===== src/rtl/gf_pow.sv =====
// GF(2^WIDTH) exponentiation, base^exp, by left-to-right square-and-multiply with one exponent bit per clock.
// Optional macro GF_POW_INV_EN adds inv_i, which forces exponent 2^WIDTH-2 so the result is the multiplicative inverse.
module gf_pow #(
  parameter int                 WIDTH = 8,
  parameter logic [WIDTH-1:0]   POLY  = 8'h1B,
  parameter int                 EXP_W = 8
) (
  input  logic              clk_i,
  input  logic              rst_ni,
  input  logic              valid_i,
  output logic              ready_o,
  input  logic [WIDTH-1:0]  base_i,
  input  logic [EXP_W-1:0]  exp_i,
`ifdef GF_POW_INV_EN
  input  logic              inv_i,
`endif
  output logic              valid_o,
  input  logic              ready_i,
  output logic [WIDTH-1:0]  result_o,
  output logic              busy_o
);

  localparam int CNT_W = (EXP_W > 1) ? $clog2(EXP_W) : 1;
`ifdef GF_POW_INV_EN
  localparam logic [EXP_W-1:0] INV_EXP = EXP_W'((2 ** WIDTH) - 2);
`endif

  typedef enum logic [1:0] {IDLE, RUN, DONE} state_e;

  state_e            state_q, state_d;
  logic [WIDTH-1:0]  acc_q, acc_d;
  logic [WIDTH-1:0]  base_q, base_d;
  logic [EXP_W-1:0]  exp_q, exp_d;
  logic [CNT_W-1:0]  cnt_q, cnt_d;
  logic [WIDTH-1:0]  res_q, res_d;
  logic [WIDTH-1:0]  sq, sq_mul;

  // Multiply by x, folding the carried-out x^WIDTH term back in via POLY.
  function automatic logic [WIDTH-1:0] xtime(input logic [WIDTH-1:0] a);
    xtime = {a[WIDTH-2:0], 1'b0} ^ (a[WIDTH-1] ? POLY : '0);
  endfunction

  function automatic logic [WIDTH-1:0] gf_mul(input logic [WIDTH-1:0] a,
                                              input logic [WIDTH-1:0] b);
    logic [WIDTH-1:0] p;
    logic [WIDTH-1:0] t;
    p = '0;
    t = a;
    for (int i = 0; i < WIDTH; i++) begin
      if (b[i]) p = p ^ t;
      t = xtime(t);
    end
    gf_mul = p;
  endfunction

  assign sq     = gf_mul(acc_q, acc_q);
  assign sq_mul = gf_mul(sq, base_q);

  always_comb begin
    state_d = state_q;
    acc_d   = acc_q;
    base_d  = base_q;
    exp_d   = exp_q;
    cnt_d   = cnt_q;
    res_d   = res_q;
    case (state_q)
      IDLE: begin
        if (valid_i) begin
          base_d  = base_i;
          exp_d   = exp_i;
`ifdef GF_POW_INV_EN
          if (inv_i) exp_d = INV_EXP;
`endif
          acc_d   = WIDTH'(1);
          cnt_d   = CNT_W'(EXP_W - 1);
          state_d = RUN;
        end
      end
      RUN: begin
        // Every exponent bit is walked, leading zeros included, so timing is data independent.
        acc_d = exp_q[cnt_q] ? sq_mul : sq;
        if (cnt_q == '0) begin
          res_d   = acc_d;
          state_d = DONE;
        end else begin
          cnt_d = cnt_q - CNT_W'(1);
        end
      end
      DONE: begin
        if (ready_i) state_d = IDLE;
      end
      default: state_d = IDLE;
    endcase
  end

  always_ff @(posedge clk_i or negedge rst_ni) begin
    if (!rst_ni) begin
      state_q <= IDLE;
      acc_q   <= '0;
      base_q  <= '0;
      exp_q   <= '0;
      cnt_q   <= '0;
      res_q   <= '0;
    end else begin
      state_q <= state_d;
      acc_q   <= acc_d;
      base_q  <= base_d;
      exp_q   <= exp_d;
      cnt_q   <= cnt_d;
      res_q   <= res_d;
    end
  end

  // result_o comes from its own register so it keeps the last answer through IDLE and RUN.
  assign result_o = res_q;
  assign ready_o  = (state_q == IDLE);
  assign valid_o  = (state_q == DONE);
  assign busy_o   = (state_q == RUN) || (state_q == DONE);

endmodule


===== config.mk =====
export PLATFORM = asap7
export DESIGN_NAME = gf_pow
export DESIGN_NICKNAME = d
export VERILOG_FILES = /design/src/rtl/gf_pow.sv
export SDC_FILE = /design/constraint.sdc
export NUM_CORES = 1
export LEC_CHECK = 0
export BUFFER_PORTS_ARGS = -buffer_cell BUFx4_ASAP7_75t_R
export CAP_MARGIN = 20
export CORE_UTILIZATION = 55
export CORNER = BC
export DETAILED_ROUTE_END_ITERATION = 12
export MAX_ROUTING_LAYER = M5
export PLACE_DENSITY = 0.76
export SYNTH_ARGS = -nofsm -noshare
export SYNTH_HDL_FRONTEND = slang
export SYNTH_SLANG_ARGS = --single-unit

===== constraint.sdc =====
# times in ps, capacitances in fF
create_clock -name clk_i -period 760 [get_ports clk_i]
set_clock_uncertainty 5 [all_clocks]
set_input_delay 38 -clock clk_i [delete_from_list [all_inputs] [get_ports clk_i]]
set_output_delay 38 -clock clk_i [all_outputs]
set_load 3 [all_outputs]

== Word-level counts from Yosys, hierarchy flattened ==
Cells that the tools add are included.

* Input port bits: 20
* Output and inout bits: 11
* Register bits after elaboration: 37
* Word-level logic and storage cells: 93

* Add/sub/neg operators: 1
* $lt $le $gt $ge: 1
* Reduce and logical (&&, ||, !) cells: 9
* Mux-type cells: 42
* Bitwise gates (word level): 28
* Equal/unequal tests: 6

{| class="wikitable"
|+ Operators by type and width
! kind !! count
|-
| $mux W8 || 18
|-
| $xor A8 B5 Y8 || 14
|-
| $xor A8 B8 Y8 || 14
|-
| $mux W5 || 14
|-
| $pmux W8 S2 || 1
|-
| $mux W2 || 3
|-
| $mux W3 || 2
|-
| $ne A2 B2 Y1 const B || 3
|-
| $pmux W2 S3 || 1
|-
| $pmux W3 S2 || 1
|-
| $reduce_and A2 Y1 || 3
|-
| $reduce_and A3 Y1 || 2
|-
| $lt A3 B4 Y1 const B || 1
|-
| $bmux W1 S3 || 1
|-
| $logic_not A3 Y1 || 1
|-
| $sub A3 B1 Y3 const B || 1
|-
| $eq A2 B1 Y1 const B || 1
|-
| $eq A2 B2 Y1 const B || 1
|-
| $logic_not A2 Y1 || 1
|-
| $ne A2 B1 Y1 const B || 1
|-
| $reduce_bool A2 Y1 || 1
|-
| $logic_or A1 B1 Y1 || 1
|-
| $mux W1 || 1
|}

== Logic depth before layout (Yosys ltp) ==
Gate-level depths: netlist of run 1.

* Depth in word-level cells: 34
* Gate-level depth with buffers: 13
* Depth with buffers taken out: 12

== Worst setup path before layout of run 1 ==
Ideal clock, no wire load.

* Kind: register -> register
* From: reg acc_q[6]
* To: reg acc_q[3]
* Buffers on the path: 1
* Library setup time: 15.8 ps
* Clock period less this slack: 339.3 ps
* Stages on the path, launching flop included: 14
* Data required time: 739.2 ps
* Path slack: 420.7 ps
* Data arrival time: 318.5 ps
* Path through: DFFASRHQNx1 > BUFx4f > XNOR2x2 > XNOR2x2 > XNOR2x2 > XNOR2x1 > NOR2x1 > XNOR2x2 > OA21x2 > OA211x2 > OA21x2 > OR3x1 > AO31x2 > OAI22x1

* Word-level cells in the longest chain between the ends: 33
* Elaborated cells between the ends (all ways): 56
* Classes of those cells: mux (28); bitwise (28)

{| class="wikitable"
|+ RTL lines
! item !! line !! RTL
|-
| from (decl) || 31 || <nowiki>logic [WIDTH-1:0] acc_q, acc_d;</nowiki>
|-
| from (signal assigned) || 99 || <nowiki>acc_q <= '0;</nowiki>
|-
| from (signal assigned) || 106 || <nowiki>acc_q <= acc_d;</nowiki>
|-
| $xor A8 B5 Y8 || 40 || <nowiki>xtime = {a[WIDTH-2:0], 1'b0} ^ (a[WIDTH-1] ? POLY : '0);</nowiki>
|-
| $xor A8 B8 Y8 || 50 || <nowiki>if (b[i]) p = p ^ t;</nowiki>
|-
| $mux W8 || 50 ||
|-
| $xor A8 B8 Y8 || 50 ||
|-
| $mux W8 || 50 ||
|-
| $xor A8 B8 Y8 || 50 ||
|-
| $mux W8 || 50 ||
|-
| $xor A8 B8 Y8 || 50 ||
|-
| (+17 left out) || n/a ||
|-
| $xor A8 B8 Y8 || 50 ||
|-
| $mux W8 || 50 ||
|-
| $xor A8 B8 Y8 || 50 ||
|-
| $mux W8 || 50 ||
|-
| $xor A8 B8 Y8 || 50 ||
|-
| $mux W8 || 50 ||
|-
| $mux W8 (*) || 81 || <nowiki>acc_d = exp_q[cnt_q] ? sq_mul : sq;</nowiki>
|-
| $pmux W8 S2 (*) || 66 || <nowiki>case (state_q)</nowiki>
|}

Every way passes the cells marked *; elsewhere a longest branch is shown, timed or not.
A chain may end at the register's enable or synchronous reset.

== Final worst setup path of run 1 ==
* From: reg acc_q[4]
* To: reg acc_q[4]

* Word-level cells in the longest chain between the ends: 32
* Elaborated cells between the ends (all ways): 54
* Classes of those cells: mux (26); bitwise (28)

{| class="wikitable"
|+ RTL lines
! item !! line
|-
| $mux W8 || 50
|-
| $xor A8 B8 Y8 || 50
|-
| $mux W8 || 50
|-
| $xor A8 B8 Y8 || 50
|-
| $mux W8 || 50
|-
| $xor A8 B8 Y8 || 50
|-
| $mux W8 || 50
|-
| $xor A8 B8 Y8 || 50
|-
| (+16 left out) || n/a
|-
| $xor A8 B8 Y8 || 50
|-
| $mux W8 || 50
|-
| $xor A8 B8 Y8 || 50
|-
| $mux W8 || 50
|-
| $xor A8 B8 Y8 || 50
|-
| $mux W8 || 50
|-
| $mux W8 (*) || 81
|-
| $pmux W8 S2 (*) || 66
|}

Marked as above.

==> flow_metrics.tcl, run 1 <==
set metrics [dict create \
    run_status "finished clean" \
    synthesis.area_sq_um 53.2 \
    finalCritPeriodShare 0.502 \
    r2r_setup_slack_ps 378 \
    clock-sinks 37 \
    crit-reg2reg-launch "acc_q[4]$_DFFE_PN0P_" \
    worst_setup_path_startpoint "acc_q[4]$_DFFE_PN0P_" \
    yosys_register_bits 37 \
    clock_latency_at_the_later_pin_of_the_worst_skew_pair_ps 40 \
    floorplan.initialDensity 0.560 \
    remaining_drc_errors 0 \
    synth-async-reset-ratio 1.00 \
    crit_path_end "acc_q[4]$_DFFE_PN0P_" \
    setup.worst_path.class "flip-flop to flip-flop" \
    synth_top_cells_by_area "DFFASRHQNx1_ASAP7_75t_R 26%, XNOR2x2_ASAP7_75t_R 23%, NOR2x1_ASAP7_75t_R 10%, XNOR2x1_ASAP7_75t_R 6.6%, AO21x1_ASAP7_75t_R 4.3%" \
    clkTransAtPathRegs_ps 28 \
    timing.fmax_mhz 2620 \
    detail_route.wl_per_cell_um 1.82 \
    wire_length_on_m2_um 362 \
    clk_root_buffer_cell "BUFx2_ASAP7_75t_R" \
    h-tree-depth 2 \
    holdCritPathClass "input port to asynchronous set/reset pin" \
    num_io_pins 31 \
    layout_common_cells "75 x XNOR2x2_ASAP7_75t_R, 62 x NOR2x1_ASAP7_75t_R, 37 x DFFASRHQNx1_ASAP7_75t_R, 37 x TIEHIx1_ASAP7_75t_R, 30 x BUFx4_ASAP7_75t_R" \
    clock_path_buffers 2 \
    relative_max_transition_margin 0.484 \
    synthDominantCellAreaShare 0.264 \
    finish.net_count 462 \
    worstPathMaxFanout 11 \
    ys_seq_area_frac 0.264 \
    post-cts-setup-buffers 0 \
    tritoncts_clock_tree "built" \
    cts.hold.buffers_added 1 \
    r2r_cells 12 \
    report.final.setup_viol 0 \
    crit_path_start_kind "flip-flop" \
    final_hold_viol_count 0 \
    grt_setup_unrepaired "no" \
    detailedRoute.firstPassIterationCount 4 \
    post_cts_resize_count 0 \
    grt_start_max_net_pins 38 \
    viasPerCell 6.39 \
    m4RoutedLength_um 64 \
    synth_area_per_cell_sq_um 0.136 \
    arrival_ps 406 \
    setup_tns_ps 0 \
    end_kind "flip-flop" \
    reg2reg_to "acc_q[4]$_DFFE_PN0P_" \
    timing_max_transition_violations_final 0 \
    die_height_um 11.8 \
    detail-route-antenna-nets 0 \
    fp.coreArea_sq_um 95.0 \
    drv.max_cap_violation_count 0 \
    worstPathRequired_ps 784 \
    port-buffer-count 30 \
    syn_inst 390 \
    route.final.wire_length_um 937 \
    die_w_um 11.8 \
    weighted_congestion_at_the_end_of_routability_driven_global_placement 0.649 \
    antenna_cells 0 \
    groute.usage.overall 0.111 \
    area.growth.synth_to_final_pct 10.5 \
    global_route.overflow_total 0 \
    cts_buffers 5 \
    synth.largest_area_cell "DFFASRHQNx1_ASAP7_75t_R" \
    most_common_library_cell_in_the_layout_ignoring_fill_and_taps "XNOR2x2_ASAP7_75t_R" \
    synth.lib_cells_used.distinct 34 \
    floorplan.die_area_sq_um 140 \
    post-route-min-period_ps 382 \
    yosysWarningCount 1 \
    detailed_place_hpwl_um 730 \
    detailedRoute.firstIterationViolations 91 \
    m3_wl_um 494 \
    first_global_vias 3200 \
    num_vias 3289 \
    global_route_wire_length_before_repair_mm 1.52 \
    synth_ff_type "DFFASRHQNx1_ASAP7_75t_R" \
    worst_pin_slew_ps 165 \
    placementRows 36 \
    fraction_of_layout_instances_using_a_drive_strength_above_1 0.397 \
]
==> worst min path at each step <==
stage	from	endpoint	cells after the start	slack, ps
floorplan	rst_ni	acc_q[0]$_DFFE_PN0P_	0	16
global placement	result_o[7]$_DFFE_PN0P_	result_o[7]$_DFFE_PN0P_	1	34
detailed placement	result_o[1]$_DFFE_PN0P_	result_o[1]$_DFFE_PN0P_	1	34
CTS	rst_ni	result_o[6]$_DFFE_PN0P_	1	0.8
global route	exp_i[0]	exp_q[0]$_DFFE_PN0P_	2	6
finish	rst_ni	result_o[6]$_DFFE_PN0P_	2	8
==> registers in the layout, indices dropped and copies added, names as in the netlist <==
| register | cells |
|---|---|
| state_q | 2 |
| acc_q | 8 |
| exp_q | 8 |
| result_o | 8 |
| base_q | 8 |
| cnt_q | 3 |
==> worst max-delay path, stage by stage (launching register included) <==
cell and delay, ps:
DFFASRHQNx1_ASAP7_75t_R 79, INVx1_ASAP7_75t_R 32, AO221x1_ASAP7_75t_R 29, AO221x1_ASAP7_75t_R 23, XNOR2x2_ASAP7_75t_R 27, XNOR2x1_ASAP7_75t_R 19
XNOR2x2_ASAP7_75t_R 34, XNOR2x2_ASAP7_75t_R 35, NOR2x1_ASAP7_75t_R 12, XNOR2x1_ASAP7_75t_R 21, XNOR2x1_ASAP7_75t_R 17, OA21x2_ASAP7_75t_R 17
AO32x1_ASAP7_75t_R 18
==> cells in the mapped netlist, types with 6 or more instances <==
cell	count
AO21x1_ASAP7_75t_R	26
OR2x2_ASAP7_75t_R	20
XNOR2x1_ASAP7_75t_R	20
NAND2x1_ASAP7_75t_R	13
OA211x2_ASAP7_75t_R	8
XNOR2x2_ASAP7_75t_R	75
BUFx2_ASAP7_75t_R	14
AND2x2_ASAP7_75t_R	16
DFFASRHQNx1_ASAP7_75t_R	37
OR3x1_ASAP7_75t_R	8
NOR2x1_ASAP7_75t_R	62
INVx1_ASAP7_75t_R	27
OA21x2_ASAP7_75t_R	9
OAI22x1_ASAP7_75t_R	6
==> area by class of cell <==
| class | count | area [sq um] |
|---|---|---|
| multi-input cells | 301 | 35.9 |
| inverters | 28 | 1.24 |
| clock buffers | 6 | 0.539 |
| well taps | 72 | 2.10 |
| flip-flops and latches | 37 | 14.0 |
| clock inverters | 2 | 0.160 |
| repair buffers | 32 | 3.21 |
| fillers | 496 | 36.2 |
| tie cells | 37 | 1.62 |
==> cell families after synthesis <==
kind of cell	after synthesis	share of synthesized area
and+or+nand+nor	132	0.225
buffers and inverters	51	0.0606
DFF	37	0.264
xor gates and xnor gates	97	0.298
other	1	0.000822
AOI/OAI and AO/OA	72	0.152
==> metrics by stage <==
| step | setup WS, ps | instance area (sq um) | cells | util | hold slack, ps |
|---|---|---|---|---|---|
| 2_1_floorplan | 421 | 54.8 | 426 | - | 16.1 |
| 3_3_place_gp | 387 | 57.9 | 505 | 0.610 | 33.9 |
| 3_5_place_dp | 381 | 57.9 | 505 | 0.610 | 34.0 |
| 4_1_cts | 379 | 58.7 | 514 | 0.618 | 0.821 |
| 5_1_grt | 368 | 58.8 | 515 | 0.619 | 6.37 |
| 6_report | 378 | 58.8 | 515 | 0.619 | 7.76 |
==> routing by layer <==
layer	share of wire	global-route usage
M3	0.53	0.182
M5	0.017	0.0111
M7	0	-
M4	0.068	0.0166
M6	0	-
M2	0.39	0.201
Power of run 1 is left out: the tool's default activity adds up to more than one toggle a clock period on the data nets, which glitch-free logic cannot reach.
==> run 2, diff against run 1 <==
--- a/config.mk
+++ b/config.mk
@@ -11,7 +11,7 @@
 export CORNER = BC
 export DETAILED_ROUTE_END_ITERATION = 12
 export MAX_ROUTING_LAYER = M5
-export PLACE_DENSITY = 0.76
+export PLACE_DENSITY = 0.79
 export SYNTH_ARGS = -nofsm -noshare
 export SYNTH_HDL_FRONTEND = slang
 export SYNTH_SLANG_ARGS = --single-unit
==> constraint.sdc (replaced) <==
# times in ps, capacitances in fF
create_clock -name clk_i -period 310 [get_ports clk_i]
set_clock_uncertainty 5 [all_clocks]
set_input_delay 15.5 -clock clk_i [delete_from_list [all_inputs] [get_ports clk_i]]
set_output_delay 15.5 -clock clk_i [all_outputs]
set_load 3 [all_outputs]
==> flow_metrics.tcl, run 2 (synthesized netlist as in run 1, its figures left out) <==
set metrics [dict create \
    r2r_cells 12 \
    n_fill_cell 439 \
    m4RoutedLength_um 73 \
    report.final.setup_viol 16 \
    h-tree-depth 2 \
    timing_max_transition_violations_final 0 \
    cts_buffers 5 \
    clock_path_buffers 2 \
    weighted_congestion_at_the_end_of_routability_driven_global_placement 0.689 \
    floorplan.die_area_sq_um 140 \
    clock_latency_at_the_later_pin_of_the_worst_skew_pair_ps 40 \
    m3_wl_um 582 \
    viasPerCell 6.15 \
    final.setup.worst_slack_ps -31.9 \
    route.final.wire_length_mm 1.07 \
    detailed_place_hpwl_um 833 \
    worst_setup_path_startpoint "acc_q[0]$_DFFE_PN0P_" \
    global_route_wire_length_before_repair_mm 1.72 \
    cpPeakStageDelay_ps 59 \
    crit_path_start_kind "flip-flop" \
    die_w_um 11.8 \
    drv.max_cap_violation_count 0 \
    detail_route.wl_per_cell_um 1.75 \
    tritoncts_clock_tree "built" \
    relative_max_transition_margin 0.605 \
    crit_path_end "acc_q[5]$_DFFE_PN0P_" \
    first_global_vias 3700 \
    worst_setup_slack_before_clock_tree_synthesis_ps -26.4 \
    final_hold_viol_count 0 \
    fraction_of_layout_instances_using_a_drive_strength_above_1 0.516 \
    detailedRoute.firstPassIterationCount 3 \
    layout_common_cells "75 x XNOR2x2_ASAP7_75t_R, 61 x BUFx3_ASAP7_75t_R, 59 x NOR2x1_ASAP7_75t_R" \
    detail-route-antenna-nets 0 \
    die_height_um 11.8 \
    crit-reg2reg-launch "acc_q[0]$_DFFE_PN0P_" \
    global_route.overflow_total 0 \
    failed_checks "setup timing" \
    finalCoreUtilization 0.717 \
    worstPathCellList "XOR2x2 > OA22x2 > OA22x2 > OA211x2 > OR3x2 > NAND2x2 > XNOR2x2 > XNOR2x2 > OR2x2 > XNOR2x1 > OR2x2 > AO32x1" \
    grt_start_max_net_pins 38 \
    r2r_setup_slack_ps -32 \
    worst_pin_slew_ps 126 \
    worstPathRequired_ps 331 \
    timing.fmax_mhz 2920 \
    detailedRoute.firstIterationViolations 111 \
    finalCritPeriodShare 1.10 \
    port-buffer-count 30 \
    clock-sinks 37 \
    worstPathMaxFanout 4 \
    clk_root_buffer_cell "BUFx2_ASAP7_75t_R" \
    groute.usage.overall 0.126 \
    setup.worst_path.class "flip-flop to flip-flop" \
    fp.coreArea_sq_um 95.0 \
    antenna_cells 0 \
    clkTransAtPathRegs_ps 27 \
    arrival_ps 363 \
    hold-worst-slack_ps 1.41 \
    floorplan.initialDensity 0.560 \
    run_status "finished, violations left" \
    num_vias 3780 \
    holdCritPathClass "input port to flip-flop" \
    finish.net_count 562 \
    placementRows 36 \
    area.growth.synth_to_final_pct 28.2 \
    setup_tns_ps -394 \
    remaining_drc_errors 0 \
    post-route-min-period_ps 342 \
    worst_path_max_delay_cell "DFFASRHQNx1_ASAP7_75t_R" \
    most_common_library_cell_in_the_layout_ignoring_fill_and_taps "XNOR2x2_ASAP7_75t_R" \
    wire_length_on_m2_um 392 \
    num_io_pins 31 \
    grt_setup_unrepaired "yes" \
    end_kind "flip-flop" \
    reg2reg_to "acc_q[5]$_DFFE_PN0P_" \
]
run 2: layout make-up:
cell class                 count  area, sq um  area share
clock buffer                   7        0.831      0.0122
clock inverter                 1       0.0875     0.00128
inverter                      28         1.24      0.0182
multi-input combinational    301         36.1       0.530
sequential                    37         14.0       0.206
tap                           72         2.10      0.0308
tie                           37         1.62      0.0237
timing repair buffer         132         12.1       0.178
run 2: metrics by stage:
stage	instances	area [sq um]
5_1_grt	615	68.2
3_5_place_dp	565	63.7
6_report	615	68.2
4_1_cts	610	67.6
2_1_floorplan	426	54.8
3_3_place_gp	565	63.7
run 2: worst max-delay path: cells and delay by family, from the launching register on:
family,cells,cell delay (ps)
AND/OR/NAND/NOR,4,75
AO/OA/AOI/OAI,4,88
XOR/XNOR,4,98
flip-flops,1,59
run 2: worst min-delay path by stage:
stage,start,end,slack [ps],cells past startpoint
after floorplan,rst_ni,acc_q[0]$_DFFE_PN0P_,-6,0
after detailed placement,ready_i,state_q[1]$_DFFE_PN0P_,23,2
final,ready_i,state_q[1]$_DFFE_PN0P_,1,4
after CTS,valid_i,acc_q[1]$_DFFE_PN0P_,0.2,3
after global routing,ready_i,state_q[1]$_DFFE_PN0P_,0.07,4
after global placement,ready_i,state_q[1]$_DFFE_PN0P_,22,2
run 2: repair_timing:
item	in CTS	in global routing
setup buffers	7	4
resized for setup	5	1
hold endpoints to repair	54	2
pin swaps	16	8
endpoints found under the setup margin	16	16
hold buffers	30	1
run 2: layer usage:
layer / track usage / vias to the layer above / share of wire
M7: - / - / 0
M5: 0.0136 / 0 / 0.023
M3: 0.218 / 185 / 0.54
M1: - / 1480 / -
M6: - / 0 / 0
M2: 0.210 / 2087 / 0.36
M4: 0.0218 / 28 / 0.068
Power of run 2 is left out for the same reason.
==> run 3, diff against run 2 <==
--- a/config.mk
+++ b/config.mk
@@ -11,7 +11,7 @@
 export CORNER = BC
 export DETAILED_ROUTE_END_ITERATION = 12
 export MAX_ROUTING_LAYER = M5
-export PLACE_DENSITY = 0.79
+export PLACE_DENSITY = 0.76
 export SYNTH_ARGS = -nofsm -noshare
 export SYNTH_HDL_FRONTEND = slang
 export SYNTH_SLANG_ARGS = --single-unit
==> constraint.sdc (replaced) <==
# times in ps, capacitances in fF
create_clock -name clk_i -period 387 [get_ports clk_i]
set_clock_uncertainty 5 [all_clocks]
set_input_delay 19.35 -clock clk_i [delete_from_list [all_inputs] [get_ports clk_i]]
set_output_delay 19.35 -clock clk_i [all_outputs]
set_load 3 [all_outputs]
==> flow_metrics.tcl, run 3 (synthesized netlist as in run 1, its figures left out) <==
set metrics [dict create \
    layout_common_cells "75 x XNOR2x2_ASAP7_75t_R, 62 x NOR2x1_ASAP7_75t_R, 37 x DFFASRHQNx1_ASAP7_75t_R, 37 x TIEHIx1_ASAP7_75t_R, 30 x BUFx4_ASAP7_75t_R" \
    floorplan.die_area_sq_um 140 \
    area.growth.synth_to_final_pct 14.7 \
    relative_max_transition_margin 0.618 \
    report.final.setup_viol 0 \
    post_cts_resize_count 0 \
    end_kind "flip-flop" \
    run_status "finished clean" \
    route.final.wire_length_um 985 \
    finish.net_count 488 \
    weighted_congestion_at_the_end_of_routability_driven_global_placement 0.613 \
    m3_wl_um 524 \
    reg2reg_to "acc_q[3]$_DFFE_PN0P_" \
    clock-sinks 37 \
    m4RoutedLength_um 76 \
    final_hold_viol_count 0 \
    worstPathRequired_ps 408 \
    clkTransAtPathRegs_ps 28 \
    holdCritPathClass "input port to flip-flop" \
    num_io_pins 31 \
    groute.usage.overall 0.114 \
    clk_root_buffer_cell "BUFx2_ASAP7_75t_R" \
    setup_tns_ps 0 \
    global_route.overflow_total 0 \
    timing.fmax_mhz 2700 \
    first_global_vias 3300 \
    arrival_ps 391 \
    worstHoldStart "exp_i[3]" \
    grt_setup_unrepaired "no" \
    detail-route-antenna-nets 0 \
    clock_latency_at_the_later_pin_of_the_worst_skew_pair_ps 40 \
    h-tree-depth 2 \
    tritoncts_clock_tree "built" \
    setup.worst_path.class "flip-flop to flip-flop" \
    placementRows 36 \
    worst_pin_slew_ps 122 \
    detailedRoute.firstIterationViolations 48 \
    floorplan.initialDensity 0.560 \
    fraction_of_layout_instances_using_a_drive_strength_above_1 0.431 \
    clock_path_buffers 2 \
    post-route-min-period_ps 370 \
    crit_path_start_kind "flip-flop" \
    cts_buffers 5 \
    wire_length_on_m2_um 366 \
    most_common_library_cell_in_the_layout_ignoring_fill_and_taps "XNOR2x2_ASAP7_75t_R" \
    detailed_place_hpwl_um 746 \
    grt_start_max_net_pins 38 \
    detail_route.wl_per_cell_um 1.82 \
    timing_max_transition_violations_final 0 \
    die_w_um 11.8 \
    worstPathMaxFanout 10 \
    r2r_cells 12 \
    port-buffer-count 30 \
    global_route_wire_length_before_repair_mm 1.57 \
    min_to "exp_q[3]$_DFFE_PN0P_" \
    crit-reg2reg-launch "acc_q[5]$_DFFE_PN0P_" \
    drv.max_cap_violation_count 0 \
    post-cts-setup-buffers 0 \
    die_height_um 11.8 \
    min_delay_path_depth 3 \
    viasPerCell 6.42 \
    fp.coreArea_sq_um 95.0 \
    n_fill_cell 499 \
    num_vias 3474 \
    remaining_drc_errors 0 \
    antenna_cells 0 \
    finalCritPeriodShare 0.956 \
    detailedRoute.firstPassIterationCount 3 \
    r2r_setup_slack_ps 17 \
]
## run 3: timing repair
item                       CTS  global route
hold buffers                14             5
hold endpoints to repair    48             5
setup endpoints to repair    0             0
## run 3: critical path, cell delays in order (launching register included)
cell                     delay, ps
DFFASRHQNx1_ASAP7_75t_R         72
XOR2x2_ASAP7_75t_R              38
OA22x2_ASAP7_75t_R              20
OA22x2_ASAP7_75t_R              18
OA211x2_ASAP7_75t_R             33
OR3x2_ASAP7_75t_R               31
NAND2x2_ASAP7_75t_R             14
XOR2x2_ASAP7_75t_R              28
AOI211x1_ASAP7_75t_R            20
OA21x2_ASAP7_75t_R              25
OR3x1_ASAP7_75t_R               22
AO31x2_ASAP7_75t_R              17
OAI22x1_ASAP7_75t_R             10
## run 3: metrics by stage
step | util | setup slack [ps] | hold WS [ps] | area [sq um] | std cells
after floorplan | - | 47.7 | -2.55 | 54.8 | 426
after global placement | 0.618 | 29.8 | 25.7 | 58.7 | 514
after detailed placement | 0.618 | 23.9 | 25.8 | 58.7 | 514
after CTS | 0.639 | 19.5 | 0.715 | 60.7 | 536
after global routing | 0.642 | 8.64 | 0.117 | 61.0 | 541
final | 0.642 | 17.0 | 1.06 | 61.0 | 541
## run 3: final cells by class
| type | instances | area, sq um | area share |
|---|---|---|---|
| Tap cell | 72 | 2.10 | 0.0344 |
| Sequential cell | 37 | 14.0 | 0.230 |
| Clock inverter | 1 | 0.0875 | 0.00143 |
| Inverter | 28 | 1.24 | 0.0203 |
| Timing Repair Buffer | 58 | 5.23 | 0.0858 |
| Tie cell | 37 | 1.62 | 0.0265 |
| Clock buffer | 7 | 0.831 | 0.0136 |
| Multi-Input combinational cell | 301 | 35.9 | 0.588 |
## run 3: worst max-delay path by stage
stage | from | to | slack (ps) | cells past startpoint
2_1_floorplan | acc_q[6]$_DFFE_PN0P_ | acc_q[3]$_DFFE_PN0P_ | 48 | 13
3_3_place_gp | acc_q[5]$_DFFE_PN0P_ | acc_q[4]$_DFFE_PN0P_ | 30 | 12
3_5_place_dp | acc_q[5]$_DFFE_PN0P_ | acc_q[3]$_DFFE_PN0P_ | 24 | 12
4_1_cts | acc_q[5]$_DFFE_PN0P_ | acc_q[3]$_DFFE_PN0P_ | 19 | 12
5_1_grt | acc_q[5]$_DFFE_PN0P_ | acc_q[3]$_DFFE_PN0P_ | 9 | 12
6_report | acc_q[5]$_DFFE_PN0P_ | acc_q[3]$_DFFE_PN0P_ | 17 | 12
## run 3: metal layers
| metal | GRT usage | share of wire | vias up |
|---|---|---|---|
| M1 | - | - | 1335 |
| M2 | 0.201 | 0.37 | 1958 |
| M3 | 0.191 | 0.53 | 161 |
| M4 | 0.0169 | 0.077 | 20 |
| M5 | 0.0139 | 0.017 | 0 |
| M6 | - | 0 | 0 |
| M7 | - | 0 | - |
Power of run 3 is left out for the same reason.
